`src/rtl/rotary_accumulator.sv`:
```
// Rotary encoder accumulator with bounded value, saturate/wrap selection and
// speed-dependent acceleration (IDLE -> RUN -> FAST) driven by step intervals.
module rotary_accumulator #(
    parameter int WIDTH       = 8,
    parameter int MIN_VALUE   = 0,
    parameter int MAX_VALUE   = 255,
    parameter int WRAP        = 0,
    parameter int RESET_VALUE = 0,
    parameter int FAST_WINDOW = 50000,
    parameter int FAST_COUNT  = 3,
    parameter int FAST_STEP   = 10
) (
    input  logic             clk,
    input  logic             rst_n,
    input  logic             in_ccw,
    input  logic             in_cw,
    input  logic             load,
    input  logic [WIDTH-1:0] load_value,
    output logic [WIDTH-1:0] value,
    output logic             changed,
    output logic             at_min,
    output logic             at_max,
    output logic             accel
);

    // Two guard bits keep value +/- step and the clamp comparisons free of overflow.
    localparam int AW = WIDTH + 2;
    localparam int CW = $clog2(FAST_WINDOW + 1);
    localparam int RW = $clog2(FAST_COUNT + 1);

    localparam logic [CW-1:0]        WINDOW_C   = CW'(FAST_WINDOW);
    localparam logic [RW-1:0]        RUN_MAX    = RW'(FAST_COUNT);
    localparam logic [RW-1:0]        RUN_LAST   = RW'(FAST_COUNT - 1);
    localparam logic [WIDTH-1:0]     MIN_W      = WIDTH'(MIN_VALUE);
    localparam logic [WIDTH-1:0]     MAX_W      = WIDTH'(MAX_VALUE);
    localparam logic [WIDTH-1:0]     RESET_W    = WIDTH'(RESET_VALUE);
    localparam logic signed [AW-1:0] MIN_S      = AW'(MIN_VALUE);
    localparam logic signed [AW-1:0] MAX_S      = AW'(MAX_VALUE);
    localparam logic signed [AW-1:0] RANGE_S    = AW'(MAX_VALUE - MIN_VALUE + 1);
    localparam logic signed [AW-1:0] FAST_S     = AW'(FAST_STEP);
    localparam logic signed [AW-1:0] ONE_S      = AW'(1);

    typedef enum logic [1:0] {
        IDLE = 2'd0,
        RUN  = 2'd1,
        FAST = 2'd2
    } state_t;

    state_t           state_q, state_d;
    logic             dir_q, dir_d;
    logic [RW-1:0]    run_cnt_q, run_cnt_d;
    logic [CW-1:0]    interval_q, interval_d;
    logic [WIDTH-1:0] value_q, value_d;
    logic             changed_q;
    logic             big_step;

    logic step_cw, step_ccw, step, conflict, fast_step;
    logic signed [AW-1:0] cur, mag, sum, res, lv, lv_c;

    // A step needs exactly one direction pulse and no load; both pulses together freeze everything.
    assign step_cw   = in_cw & ~in_ccw & ~load;
    assign step_ccw  = in_ccw & ~in_cw & ~load;
    assign step      = step_cw | step_ccw;
    assign conflict  = in_cw & in_ccw & ~load;
    assign fast_step = (interval_q < WINDOW_C);

    // State register: FSM, run tracking, interval timer, value and change flag.
    always_ff @(posedge clk) begin
        if (!rst_n) begin
            state_q    <= IDLE;
            dir_q      <= 1'b0;
            run_cnt_q  <= '0;
            interval_q <= WINDOW_C;
            value_q    <= RESET_W;
            changed_q  <= 1'b0;
        end else begin
            state_q    <= state_d;
            dir_q      <= dir_d;
            run_cnt_q  <= run_cnt_d;
            interval_q <= interval_d;
            value_q    <= value_d;
            changed_q  <= (value_d != value_q);
        end
    end

    // Next-state logic: run building, acceleration entry/exit and idle timeout.
    always_comb begin
        state_d   = state_q;
        dir_d     = dir_q;
        run_cnt_d = run_cnt_q;
        big_step  = 1'b0;
        if (load) begin
            state_d   = IDLE;
            run_cnt_d = '0;
        end else if (step) begin
            if (state_q != IDLE && fast_step && (step_cw == dir_q)) begin
                if (state_q == FAST) begin
                    big_step = 1'b1;
                end else begin
                    if (run_cnt_q < RUN_MAX) begin
                        run_cnt_d = run_cnt_q + RW'(1);
                    end
                    if (run_cnt_q >= RUN_LAST) begin
                        state_d = FAST;
                    end
                end
            end else begin
                state_d   = RUN;
                dir_d     = step_cw;
                run_cnt_d = RW'(1);
            end
        end else if (!conflict && interval_q == WINDOW_C) begin
            state_d   = IDLE;
            run_cnt_d = '0;
        end
    end

    // Interval timer: clears on a step, holds on a conflict, otherwise counts up to the window.
    always_comb begin
        interval_d = interval_q;
        if (step) begin
            interval_d = '0;
        end else if (!conflict && interval_q < WINDOW_C) begin
            interval_d = interval_q + CW'(1);
        end
    end

    // Datapath: signed add/subtract, then wrap or clamp; loads are clamped into range.
    // Wrapping uses a single range correction, so FAST_STEP must not exceed the range.
    always_comb begin
        cur  = $signed({2'b00, value_q});
        mag  = big_step ? FAST_S : ONE_S;
        sum  = step_cw ? (cur + mag) : (cur - mag);
        res  = sum;
        if (WRAP != 0) begin
            if (sum > MAX_S) begin
                res = sum - RANGE_S;
            end else if (sum < MIN_S) begin
                res = sum + RANGE_S;
            end
        end else begin
            if (sum > MAX_S) begin
                res = MAX_S;
            end else if (sum < MIN_S) begin
                res = MIN_S;
            end
        end
        lv   = $signed({2'b00, load_value});
        lv_c = lv;
        if (lv > MAX_S) begin
            lv_c = MAX_S;
        end else if (lv < MIN_S) begin
            lv_c = MIN_S;
        end
        value_d = value_q;
        if (load) begin
            value_d = WIDTH'(lv_c);
        end else if (step) begin
            value_d = WIDTH'(res);
        end
    end

    // Status outputs decoded from registered state.
    always_comb begin
        at_min = (value_q == MIN_W);
        at_max = (value_q == MAX_W);
        accel  = (state_q == FAST);
    end

    assign value   = value_q;
    assign changed = changed_q;

endmodule

```
`config.mk`:
```
export PLATFORM = ihp-sg13g2
export DESIGN_NAME = rotary_accumulator
export DESIGN_NICKNAME = d
export VERILOG_FILES = /design/src/rtl/rotary_accumulator.sv
export SDC_FILE = /design/constraint.sdc
export NUM_CORES = 1
export LEC_CHECK = 0
export ABC_AREA = 1
export BUFFER_PORTS_ARGS = -buffer_cell sg13g2_buf_1
export CAP_MARGIN = 25
export CORE_MARGIN = 35
export CORE_UTILIZATION = 45
export CTS_BUF_LIST = sg13g2_buf_8
export DETAILED_ROUTE_END_ITERATION = 7
export GPL_ROUTABILITY_DRIVEN = 0
export MAX_ROUTING_LAYER = Metal4
export PLACE_DENSITY_LB_ADDON = 0.2
export SYNTH_ARGS = -nofsm -noshare
export SYNTH_HDL_FRONTEND = slang
export SYNTH_SLANG_ARGS = --single-unit
```
`constraint.sdc`:
```
create_clock -name clk -period 2.15 [get_ports clk]
set_input_delay 0.215 -clock clk [delete_from_list [all_inputs] [get_ports clk]]
set_output_delay 0.215 -clock clk [all_outputs]
set_load 0.02 [all_outputs]
```
* Word-level counts from Yosys, hierarchy flattened
Cells that the tools add are included.
** Word-level totals
- Output and inout bits :: 12
- Bits in read-only memories :: 0
- Bits in registers :: 30
- Memories :: 0
- Input port bits :: 13
- Bits in writable memories :: 0
- Word-level logic and storage cells :: 71
- Latch bits :: 0
** Cells by class
- Multiply operators :: 0
- Divide/modulo/power cells :: 0
- Reduce and logical (&&, ||, !) cells :: 14
- Magnitude comparators :: 5
- Muxes and demuxes :: 21
- Shift-type cells :: 0
- Eq/ne operators :: 8
- $add $sub $neg :: 4
- Bitwise operators :: 12
** Operators with widths (number)
- 16-bit 2-to-1 mux :: 2
- 8-bit 2-to-1 mux :: 4
- 2-bit 2-to-1 mux :: 9
- 16-bit by 1-bit adder with 16-bit output (second input constant) :: 1
- 16-bit == test (second input constant) :: 1
- 16-bit less-than comparator (second input constant) :: 1
- 10-bit by 9-bit > comparator with 1-bit output (second input constant) :: 1
- 10-bit by 1-bit less-than comparator with 1-bit output (second input constant) :: 1
- 10-bit 2-to-1 mux :: 1
- 8-bit by 4-bit adder with 9-bit output :: 1
- 3-bit AND reduction :: 3
- 8-bit by 4-bit subtractor with 9-bit output :: 1
- 8-bit == test (second input constant) :: 1
- 8-bit zero test :: 1
- 8-bit != test :: 1
- 1-bit bitwise AND :: 6
- 3-bit by 2-bit != test with 1-bit output (second input constant) :: 2
- 2-bit nonzero test :: 3
- 1-bit inverter :: 5
- 1-bit logical AND :: 4
- 1-bit 2-to-1 mux :: 4
- 4-bit 2-to-1 mux :: 1
- 2-bit OR reduction :: 2
- 3-bit != test (second input constant) :: 1
- other kinds (7) :: 7

* Longest topological paths before layout
Gate-level depths: netlist of the first run.
- Depth in word-level cells :: 17
- Depth in mapped cells :: 23
- Depth with buffers taken out :: 22

* Worst setup path before layout of the first run
No wires, ideal clock.
- Path type :: input-to-reg
- Start :: input port load
- End :: register changed_q, in the netlist changed
- Cell stages on the path :: 20
- Data required time :: 2032 ps
- Buffers on the path :: 3
- Arrival time :: 1770 ps
- Setup slack :: 262 ps
- Cell sequence :: buf_8 nor2_2 nand2_2 nand2_1 nor2b_2 nand4_1 buf_4 xnor2_1 nand2_2 nand4_1 buf_4 nand2_2 nand2_1 nand2_1 nand3_1 nand3_1 nor2_1 nand2_1 nor3_2 nor2b_1
** On the way
- Cells in the longest elaborated chain, start to end :: 16
** RTL lines
- start: declaration :: RTL line 17 : input logic load,
- 1-bit inverter (no line)
- 1-bit bitwise AND :: RTL line 61 : assign step_cw = in_cw & ~in_ccw & ~load;
- 1-bit == test :: RTL line 96 : if (state_q != IDLE && fast_step && (step_cw == dir_q)) begin
- 1-bit logical AND :: RTL line 96
- 1-bit 2-to-1 mux :: RTL line 96
- 1-bit 2-to-1 mux :: RTL line 95 : end else if (step) begin
- 1-bit 2-to-1 mux :: RTL line 92 : if (load) begin
- 4-bit 2-to-1 mux :: RTL line 132 : mag = big_step ? FAST_S : ONE_S;
- 8-bit by 4-bit subtractor with 9-bit output / 8-bit by 4-bit adder with 9-bit output (equally long branches) :: RTL line 133 : sum = step_cw ? (cur + mag) : (cur - mag);
- 10-bit 2-to-1 mux :: RTL line 133
- 10-bit by 1-bit less-than comparator with 1-bit output :: RTL line 144 : end else if (sum < MIN_S) begin
- 8-bit 2-to-1 mux :: RTL line 144
- 8-bit 2-to-1 mux :: RTL line 142 : if (sum > MAX_S) begin
- 8-bit 2-to-1 mux :: RTL line 158 : end else if (step) begin
- 8-bit 2-to-1 mux (*) :: RTL line 156 : if (load) begin
- 8-bit != test (*) :: RTL line 82 : changed_q <= (value_d != value_q);
- end signal: assignment :: RTL line 82
- end: declaration :: RTL line 54 : logic changed_q;
Every way passes the cells marked *; elsewhere a longest branch is shown, timed or not.
A chain may end at the register's enable or synchronous reset.

* Worst setup path in the final report of the first run
- Start :: register interval_q[9]
- End :: register changed_q, in the netlist changed
** On the way
- Cells in the longest elaborated chain, start to end :: 15
** RTL lines
- start: declaration :: RTL line 52 : logic [CW-1:0] interval_q, interval_d;
- start signal: assignment :: RTL line 80 : interval_q <= interval_d;
- 16-bit less-than comparator (*) :: RTL line 65 : assign fast_step = (interval_q < WINDOW_C);
- 1-bit logical AND (*) (2 in a row) :: RTL line 96
- 1-bit 2-to-1 mux (*) :: RTL line 96
- 1-bit 2-to-1 mux (*) :: RTL line 95
- 1-bit 2-to-1 mux (*) :: RTL line 92
- 4-bit 2-to-1 mux (*) :: RTL line 132
- 8-bit by 4-bit subtractor with 9-bit output / 8-bit by 4-bit adder with 9-bit output (equally long branches) :: RTL line 133
- 10-bit 2-to-1 mux (*) :: RTL line 133
- 10-bit by 1-bit less-than comparator with 1-bit output :: RTL line 144
- 8-bit 2-to-1 mux :: RTL line 144
- 8-bit 2-to-1 mux (*) :: RTL line 142
- 8-bit 2-to-1 mux (*) :: RTL line 158
- 8-bit 2-to-1 mux (*) :: RTL line 156
- 8-bit != test (*) :: RTL line 82
Marks and branches as above.

==> flow_summary.json, run 1 <==
{
  "leakage_nw": 254.1,
  "seq_area_frac_synth_pct": 37.09,
  "grt_usage_pct": 5.468,
  "die_h_um": 163.8,
  "remaining_drc_errors": 0,
  "grt_first_pass_wirelength_um": 12150,
  "synth.distinct_cells": 27,
  "powerDensity_mw_per_mm2": 334.1,
  "antenna_found_initial": 0,
  "cp_cell_sequence": "nand2_2 -> nor2b_1 -> nor2_1 -> nor2_1 -> nor2_2 -> nand4_1 -> buf_2 -> a21oi_2 -> nand2_1 -> nand2_2 -> nand2_2 -> nor2_2 -> nor2_2 -> nand2_2 -> nand2_2 -> nand2_2 -> xnor2_1 -> nor2_1 -> nand2_1 -> nor3_2 -> nor2b_1",
  "drv_slew": 0,
  "via_count": 2150,
  "cts_buffers": 9,
  "num_antenna_cells": 0,
  "maxCapViolations": 0,
  "port_buffers": 24,
  "clk_latency_ns": 0.17,
  "synth_cells": 320,
  "rsz0062_at_grt": "false",
  "power.total_mw": 1.550,
  "clock-skew-final_ns": 0.002158,
  "cpMaxStageDelayCell": "dfrbpq_1",
  "ir_drop_v": 0.001935,
  "wl_per_cell_um": 18.84,
  "final_antenna_net_count": 0,
  "nets": 409,
  "fin_tns_setup_ns": 0,
  "postRouteWirelength_um": 7460,
  "cts-root-buf": "buf_8",
  "num_rows": 24,
  "status": "complete, no violations",
  "hold_violations": 0,
  "arrival_ns": 1.98,
  "die_x_um": 163.8,
  "timing.fmax_mhz": 519.6,
  "hpwlAfterDp_um": 6179,
  "place_inst": 382,
  "synth_ff_type": "dfrbpq_1",
  "cp.required_ns": 2.20,
  "gr-usage-metal3_pct": 5.844,
  "drv_fanout": 0,
  "fin_crit_sh_pct": 89.52,
  "critPathKind": "reg2reg",
  "fp.coreArea_mm2": 0.008491,
  "busiest_layer": "Metal2",
  "routed_via_density": 5.429,
  "syn-mean-instance-area_um2": 12.38,
  "path_clk_slew_ns": 0.03,
  "critPathCaptureType": "flop",
  "tightest_slew_ns": 0.1917,
  "synthTopCellsByArea": "dfrbpq_1 37%, nand2_1 13%, a21oi_1 6.9%",
  "drt_first_pass_iters": 4,
  "cts_tree": "done",
  "syn_area_mm2": 0.003963,
  "max_slew_margin_pct": 92.35,
  "min_path_type": "in2reg",
  "cp_max_fo": 7,
  "use_metal4_pct": 0,
  "yosysWarnings": 1,
  "netlist.area_leader.share_pct": 37.09,
  "ys_seq_elements": 30,
  "h-tree-depth": 3,
  "grt_pass1_vias": 2105,
  "yosysMostFrequentCell": "nand2_1",
  "fin_util_pct": 54.64,
  "grt_util_metal2_pct": 10.46,
  "cts_sinks": 30,
  "finalNonFillerCells": 396,
  "setup_violations": 0,
  "grt-ovfl-total": 0,
  "drtIter0Drc": 101,
  "grt_start_max_net_pins": 9,
  "cpMostUsedCell": "nand2_2",
  "start_kind": "flop",
  "hold_buffers": 0,
  "io_pins": 25,
  "layout-drive-gt1-share_pct": 10.10,
  "netlist_top_cells_count": "73 x nand2_1, 37 x nor2_1, 33 x inv_1",
  "area_growth_syn_to_layout_pct": 17.08,
  "dieArea_mm2": 0.02684,
  "clock_path_buffers": 2,
  "nWellTaps": 0,
  "min_period_ns": 1.925,
  "synth_largest_area_cell": "dfrbpq_1",
  "max_stage_delay_ns": 0.21,
  "start_util_pct": 46.67
}
-- per-stage QoR --
stage | worst slack, ns | area (um^2) | hold WS [ns]
2_1_floorplan | 0.2617 | 4173 | 0.2725
3_3_place_gp | 0.1136 | 4382 | 0.2884
3_5_place_dp | 0.02035 | 4382 | 0.2930
4_1_cts | 0.07874 | 4605 | 0.2535
5_1_grt | 0.003360 | 4639 | 0.2576
6_report | 0.2254 | 4639 | 0.2615
-- final cells by class --
cell class              instances  area, um^2
flip-flops and latches         30        1471
inverters                      33       179.6
repair buffers                 42       308.4
multi-input cells             250        2239
tie cells                      30       217.7
clock inverters                 2       10.89
clock buffers                   9       212.3
fillers                       527        3852
-- sequential cells by signal (all words and copies together), names as in the netlist --
name / cells
interval_q: 16
value: 8
run_cnt_q: 2
state_q: 2
changed: 1
dir_q: 1
-- layer usage --
| metal | share of wire [%] | wire (um) |
|---|---|---|
| Metal2 | 57 | 4257 |
| Metal3 | 40 | 2973 |
| Metal4 | 3.1 | 228 |
| Metal5 | 0 | 0 |
-- cells in the final DEF, fill, tap and decap left out --
master	count
o21ai_1	10
or2_1	2
xnor2_1	12
a21oi_2	1
nor3_2	1
nand4_1	11
nand2_1	72
a21oi_1	30
nand3_1	22
tiehi	30
buf_8	9
inv_1	35
nor3_1	10
nand3b_1	1
buf_2	2
nor2_1	36
nand2_2	21
and2_1	2
nor2b_2	1
xor2_1	1
nor2b_1	7
nor2_2	4
a22oi_1	2
dfrbpq_1	29
dfrbpq_2	1
a21o_1	2
buf_1	40
nand2b_1	2
-- critical path: cells and delay by family, from the launching register on --
| kind | cells | cell delay, ns |
|---|---|---|
| XOR/XNOR | 1 | 0.09 |
| buffers and inverters | 1 | 0.12 |
| AO/OA/AOI/OAI | 1 | 0.09 |
| flip-flops | 1 | 0.21 |
| AND/OR/NAND/NOR | 18 | 1.28 |
-- final timing paths --
kind / startpoint / endpoint / slack, ns / cells after the start
worst max-delay path: interval_q[9] / changed / 0.23 / 21
worst min-delay path: load_value[6] / value[6] / 0.26 / 3
worst max register to register: interval_q[9] / changed / 0.23 / 21
worst min register to register: interval_q[12] / interval_q[12] / 0.29 / 1
-- cells by family after synthesis --
group,share of synthesized area (%)
buffers and inverters,6.410
xor gates and xnor gates,4.762
AOI/OAI and AO/OA,10.71
and+or+nand+nor,40.84
other,0.1832
DFF,37.09
-- power breakdown --
part | switching [mW] | internal (mW)
clock | 0.164 | 0.309
sequential | 0.0248 | 0.794
combinational | 0.160 | 0.0972
total | 0.350 | 1.20
-- what timing repair did --
action                                  in CTS  in global routing
gates resized for setup                      0                  5
endpoints found under the setup margin       0                  1
setup buffers                                0                  3
Power figures use the tool's default switching activity.
==> run 2: changes to the inputs <==
--- a/config.mk
+++ b/config.mk
@@ -14,4 +14,5 @@
 export DETAILED_ROUTE_END_ITERATION = 7
 export GPL_ROUTABILITY_DRIVEN = 0
+export HOLD_SLACK_MARGIN = 0.08
 export MAX_ROUTING_LAYER = Metal4
 export PLACE_DENSITY_LB_ADDON = 0.2
==> constraint.sdc (replaced) <==
create_clock -name clk -period 2.15 [get_ports clk]
set_input_delay 0.215 -clock clk [delete_from_list [all_inputs] [get_ports clk]]
set_output_delay 0.215 -clock clk [all_outputs]
set_load 0.1 [all_outputs]
==> run 2 against run 1 <==
  * Cell area rose by 0.31%
  * Non-clock buffer count fell by 1
  * Hold slack got worse by 0.014 ns
  * Combinational power rose by 17%
  * Total power rose by 3.2%
  * Clock-buffer cell count did not move
  * Largest power group unchanged
  * Sequential power barely moved
  * Highest routed layer unchanged
==> flow_summary.json, run 2 (synthesis results as in run 1) <==
{
  "status": "complete, no violations",
  "critPathCaptureType": "flop",
  "max_slew_margin_pct": 82.73,
  "multi_input_area_mm2": 0.002257,
  "cts_buffers": 9,
  "r2r-end": "changed",
  "rrSetupSlack_ns": 0.22,
  "postRouteWirelength_um": 7873,
  "h-tree-depth": 3,
  "mostFrequentLayoutCells": "69 x nand2_1, 37 x buf_1, 36 x nor2_1",
  "fp.coreArea_mm2": 0.008491,
  "grt_usage_pct": 5.673,
  "clock-skew-final_ns": 0.002637,
  "num_rows": 24,
  "tightest_slew_ns": 0.4330,
  "arrival_ns": 1.98,
  "drtIter0Drc": 155,
  "finalNonFillerCells": 395,
  "grt_first_pass_wirelength_um": 12480,
  "hold_buffers": 0,
  "critPathKind": "reg2reg",
  "hold_violations": 0,
  "cts_tree": "done",
  "drv_fanout": 0,
  "path_clk_slew_ns": 0.03,
  "final_antenna_net_count": 0,
  "largest_reg_flops": 16,
  "leakage_nw": 255.0,
  "grt_start_max_net_pins": 9,
  "cpMostUsedCell": "nand2_2",
  "die_x_um": 163.8,
  "start_kind": "flop",
  "place_inst": 381,
  "io_pins": 25,
  "start_util_pct": 46.67,
  "clock_path_buffers": 2,
  "clk_latency_ns": 0.17,
  "ir_drop_v": 0.003113,
  "routed_via_density": 5.516,
  "maxCapViolations": 0,
  "cp_max_fo": 7,
  "min_path_type": "in2reg",
  "grt_pass1_vias": 2131,
  "startpoint": "interval_q[11]",
  "cp_cell_sequence": "nor2_1 -> nand2_2 -> nor2_2 -> nor2_1 -> nor2_1 -> nand4_1 -> buf_2 -> nand2_2 -> nand3_1 -> nand2_2 -> nand4_1 -> buf_2 -> nand2_2 -> nand2_2 -> nand2_2 -> nand2_2 -> xnor2_1 -> nor2_1 -> nand2_2 -> nor3_2 -> nor2b_1",
  "fin_crit_sh_pct": 89.61,
  "remaining_drc_errors": 0,
  "cpMaxStageDelayCell": "dfrbpq_1",
  "rsz0062_at_grt": "false",
  "cts-root-buf": "buf_8",
  "max_stage_delay_ns": 0.19,
  "timing.fmax_mhz": 519.0,
  "seq_area_mm2": 0.001471,
  "area_growth_syn_to_layout_pct": 17.45,
  "die_h_um": 163.8,
  "cts_sinks": 30,
  "min_period_ns": 1.927,
  "drv_slew": 0,
  "powerDensity_mw_per_mm2": 343.6,
  "cp.required_ns": 2.20,
  "ff2ff_path_depth": 21,
  "layout_commonest_cell": "nand2_1",
  "wl_per_cell_um": 19.93,
  "nWellTaps": 0,
  "num_antenna_cells": 0,
  "grt-ovfl-total": 0,
  "top_register": "interval_q",
  "layout-drive-gt1-share_pct": 11.90,
  "antenna_found_initial": 0,
  "critPathCapture": "changed",
  "hpwlAfterDp_um": 6324,
  "port_buffers": 24,
  "dieArea_mm2": 0.02684,
  "timing.rr.start": "interval_q[11]",
  "setup_violations": 0,
  "via_count": 2179,
  "fillCellCount": 517,
  "nets": 408,
  "drt_first_pass_iters": 4,
  "fin_tns_setup_ns": 0
}
[run 2: cell types whose count changed in the layout (fill, tap and decap cells not counted)]
cell,change
nor2b_1,-2
buf_1,-3
nor2b_2,+2
nand2_2,+3
buf_2,+2
nand2_1,-3
[run 2: cell type report]
type	instances	area share (%)
Timing Repair Buffer	41	6.550
Tie cell	30	4.678
Multi-Input combinational cell	250	48.50
Clock buffer	9	4.561
Clock inverter	2	0.2339
Inverter	33	3.860
Sequential cell	30	31.62
[run 2: layer usage]
metal | wire length, um | track usage [%] | vias to the layer above
Metal1 | - | - | 1182
Metal2 | 4366 | 10.84 | 939
Metal3 | 3139 | 6.067 | 58
Metal4 | 367 | 0 | 0
Metal5 | 0 | - | -
[run 2: what timing repair did]
action | CTS | global route
gates resized for setup | 0 | 9
setup endpoints to repair | 0 | 1
hold endpoints to repair | 0 | 0
setup buffers | 0 | 3
[run 2: through the flow]
stage / worst slack (ns) / area (um^2) / power (mW) / hold WS [ns] / utilization [%]
4_1_cts: 0.07564 / 4603 / 1.610 / 0.2389 / 54.21
3_5_place_dp: -0.004816 / 4380 / 1.120 / 0.2955 / 51.58
2_1_floorplan: 0.2188 / 4177 / 1.053 / 0.2725 / -
3_3_place_gp: 0.08572 / 4380 / 1.117 / 0.2897 / 51.58
6_report: 0.2234 / 4654 / 1.599 / 0.2479 / 54.81
5_1_grt: 0.01001 / 4654 / 1.684 / 0.2549 / 54.81
[run 2: report_power, final]
| part | total (mW) | internal [mW] | switching, mW |
|---|---|---|---|
| sequential | 0.819 | 0.794 | 0.0251 |
| combinational | 0.302 | 0.0971 | 0.205 |
| clock | 0.478 | 0.309 | 0.169 |
| total | 1.60 | 1.20 | 0.399 |
[run 2: worst min path at each step]
stage	start	endpoint	slack, ns	cells after the start
after floorplan	interval_q[13]	interval_q[13]	0.27	2
after global placement	interval_q[13]	interval_q[13]	0.29	2
after detailed placement	interval_q[13]	interval_q[13]	0.30	2
after CTS	load_value[4]	value[4]	0.24	3
after global routing	load_value[4]	value[4]	0.25	3
final	load_value[4]	value[4]	0.25	3
[run 2: critical path: cells and delay by family (launching register included)]
kind                      cells  cell delay (ns)
and+or+nand+nor              18             1.23
buffers and inverters         2             0.28
DFF                           1             0.19
xor gates and xnor gates      1             0.09
==> run 3: changes to the inputs <==
CORE_ASPECT_RATIO = 0.6   (was default)
==> run 3 against run 2 <==
  * Register-to-register slack lost 0.08 ns
  * Utilization grew 2.2 points
  * Sequential cell count unchanged
  * Sequential power barely moved
  * Worst setup slack worse by 0.085 ns
  * Critical path depth is the same
  * Hold slack better by 0.0060 ns
  * Largest power group unchanged
==> flow_summary.json, run 3 (synthesis results as in run 1) <==
{
  "h-tree-depth": 3,
  "die_x_um": 191.1,
  "tightest_slew_ns": 0.4287,
  "fin_crit_sh_pct": 93.55,
  "io_pins": 25,
  "grt-ovfl-total": 0,
  "cts_tree": "done",
  "grt_start_max_net_pins": 9,
  "fin_ws_ns": 0.1387,
  "drtIter0Drc": 87,
  "setup_violations": 0,
  "critPathCaptureType": "flop",
  "timing.rr.start": "interval_q[9]",
  "grt_usage_pct": 5.738,
  "finalNonFillerCells": 396,
  "power.total_mw": 1.608,
  "cts_buffers": 9,
  "cp.required_ns": 2.20,
  "clock_path_buffers": 2,
  "critPathCapture": "changed",
  "hpwlAfterDp_um": 6637,
  "grt_first_pass_wirelength_um": 12970,
  "drv_fanout": 0,
  "hold-worst-slack_ns": 0.2538,
  "layout-drive-gt1-share_pct": 13.89,
  "leakage_nw": 239.7,
  "nWellTaps": 0,
  "start_util_pct": 48.15,
  "arrival_ns": 2.07,
  "die_h_um": 142.7,
  "drv_slew": 0,
  "dieArea_mm2": 0.02727,
  "status": "complete, no violations",
  "num_rows": 18,
  "r2r-end": "changed",
  "routed_via_density": 5.412,
  "grt_pass1_vias": 2272,
  "fp.coreArea_mm2": 0.008230,
  "path_clk_slew_ns": 0.02,
  "max_slew_margin_pct": 82.90,
  "start_kind": "flop",
  "nets": 409,
  "final_antenna_net_count": 0,
  "clk_latency_ns": 0.17,
  "ir_drop_v": 0.005376,
  "cp_max_fo": 7,
  "top_register": "interval_q",
  "timing.fmax_mhz": 497.2,
  "hold_violations": 0,
  "place_ws_ns": -0.05022,
  "cts-root-buf": "buf_8",
  "hold_buffers": 0,
  "startpoint": "interval_q[9]",
  "area_growth_syn_to_layout_pct": 18.50,
  "rrSetupSlack_ns": 0.14,
  "clock-skew-final_ns": 0.002570,
  "layout_commonest_cell": "nand2_1",
  "remaining_drc_errors": 0,
  "postRouteWirelength_um": 8165,
  "via_count": 2143,
  "ff2ff_path_depth": 21,
  "drt_first_pass_iters": 4,
  "min_period_ns": 2.011,
  "min_path_type": "in2reg",
  "place_inst": 380,
  "port_buffers": 24,
  "wl_per_cell_um": 20.62,
  "maxCapViolations": 0,
  "fillCellCount": 480,
  "cts_sinks": 30,
  "num_antenna_cells": 0,
  "powerDensity_mw_per_mm2": 342.5,
  "mostFrequentLayoutCells": "67 x nand2_1, 39 x buf_1, 35 x inv_1",
  "antenna_found_initial": 0,
  "critPathKind": "reg2reg",
  "largest_reg_flops": 16
}
[run 3: changes by cell type in the layout (fill, tap and decap cells not counted), sizes merged]
cell / change
buf: +1
[run 3: layout make-up]
| type | instances | area, um^2 | area share (%) |
|---|---|---|---|
| clock buffer | 9 | 212.3 | 4.521 |
| clock inverter | 2 | 10.89 | 0.2318 |
| inverter | 33 | 179.6 | 3.825 |
| multi-input combinational | 250 | 2283 | 48.61 |
| sequential | 30 | 1477 | 31.45 |
| tie | 30 | 217.7 | 4.637 |
| timing repair buffer | 42 | 315.7 | 6.723 |
[run 3: repair_timing]
action,4_1_cts,5_1_grt
endpoints found under the setup margin,0,1
setup buffers,0,5
gates resized for setup,0,18
[run 3: worst min-delay path by stage]
stage,cells past startpoint,end,slack (ns),startpoint
6_report,3,value[4],0.25,load_value[4]
5_1_grt,3,value[4],0.26,load_value[4]
4_1_cts,3,value[7],0.24,load_value[7]
3_5_place_dp,2,run_cnt_q[1],0.30,run_cnt_q[1]
3_3_place_gp,2,run_cnt_q[1],0.29,run_cnt_q[1]
2_1_floorplan,2,interval_q[13],0.27,interval_q[13]
[run 3: per-layer routing]
metal,track usage [%],up-vias,part of all wire (%),wire length [um]
Metal1,-,1180,-,-
Metal2,8.324,942,46,3740
Metal3,8.194,21,53,4292
Metal4,0,0,1.6,131
Metal5,-,-,0,0
[run 3: per-stage QoR]
stage	utilization (%)	area (um^2)	setup TNS [ns]
after floorplan	-	4177	0
after global placement	53.15	4375	0
after detailed placement	53.15	4375	-0.05022
after CTS	55.86	4598	0
after global routing	57.05	4696	-0.02740
final	57.05	4696	0
[run 3: power by group]
group          total, mW  switching [mW]  internal [mW]
combinational      0.311           0.212         0.0991
clock              0.476           0.167          0.309
sequential         0.822          0.0263          0.795
[run 3: worst max-delay path: stages (launching register included)]
cell	delay, ns
dfrbpq_1	0.21
nand2_2	0.09
buf_1	0.10
nor3_2	0.10
nor2_2	0.06
nand4_1	0.06
buf_2	0.13
buf_2	0.10
a21oi_1	0.06
nand2_1	0.06
nand2_2	0.09
nand2_2	0.08
nor2_2	0.06
nor2_2	0.16
nand2_2	0.09
nand2_2	0.05
nand2_2	0.05
xnor2_1	0.10
nor2_1	0.07
nand2_1	0.07
nor3_2	0.09
nor2b_1	0.04
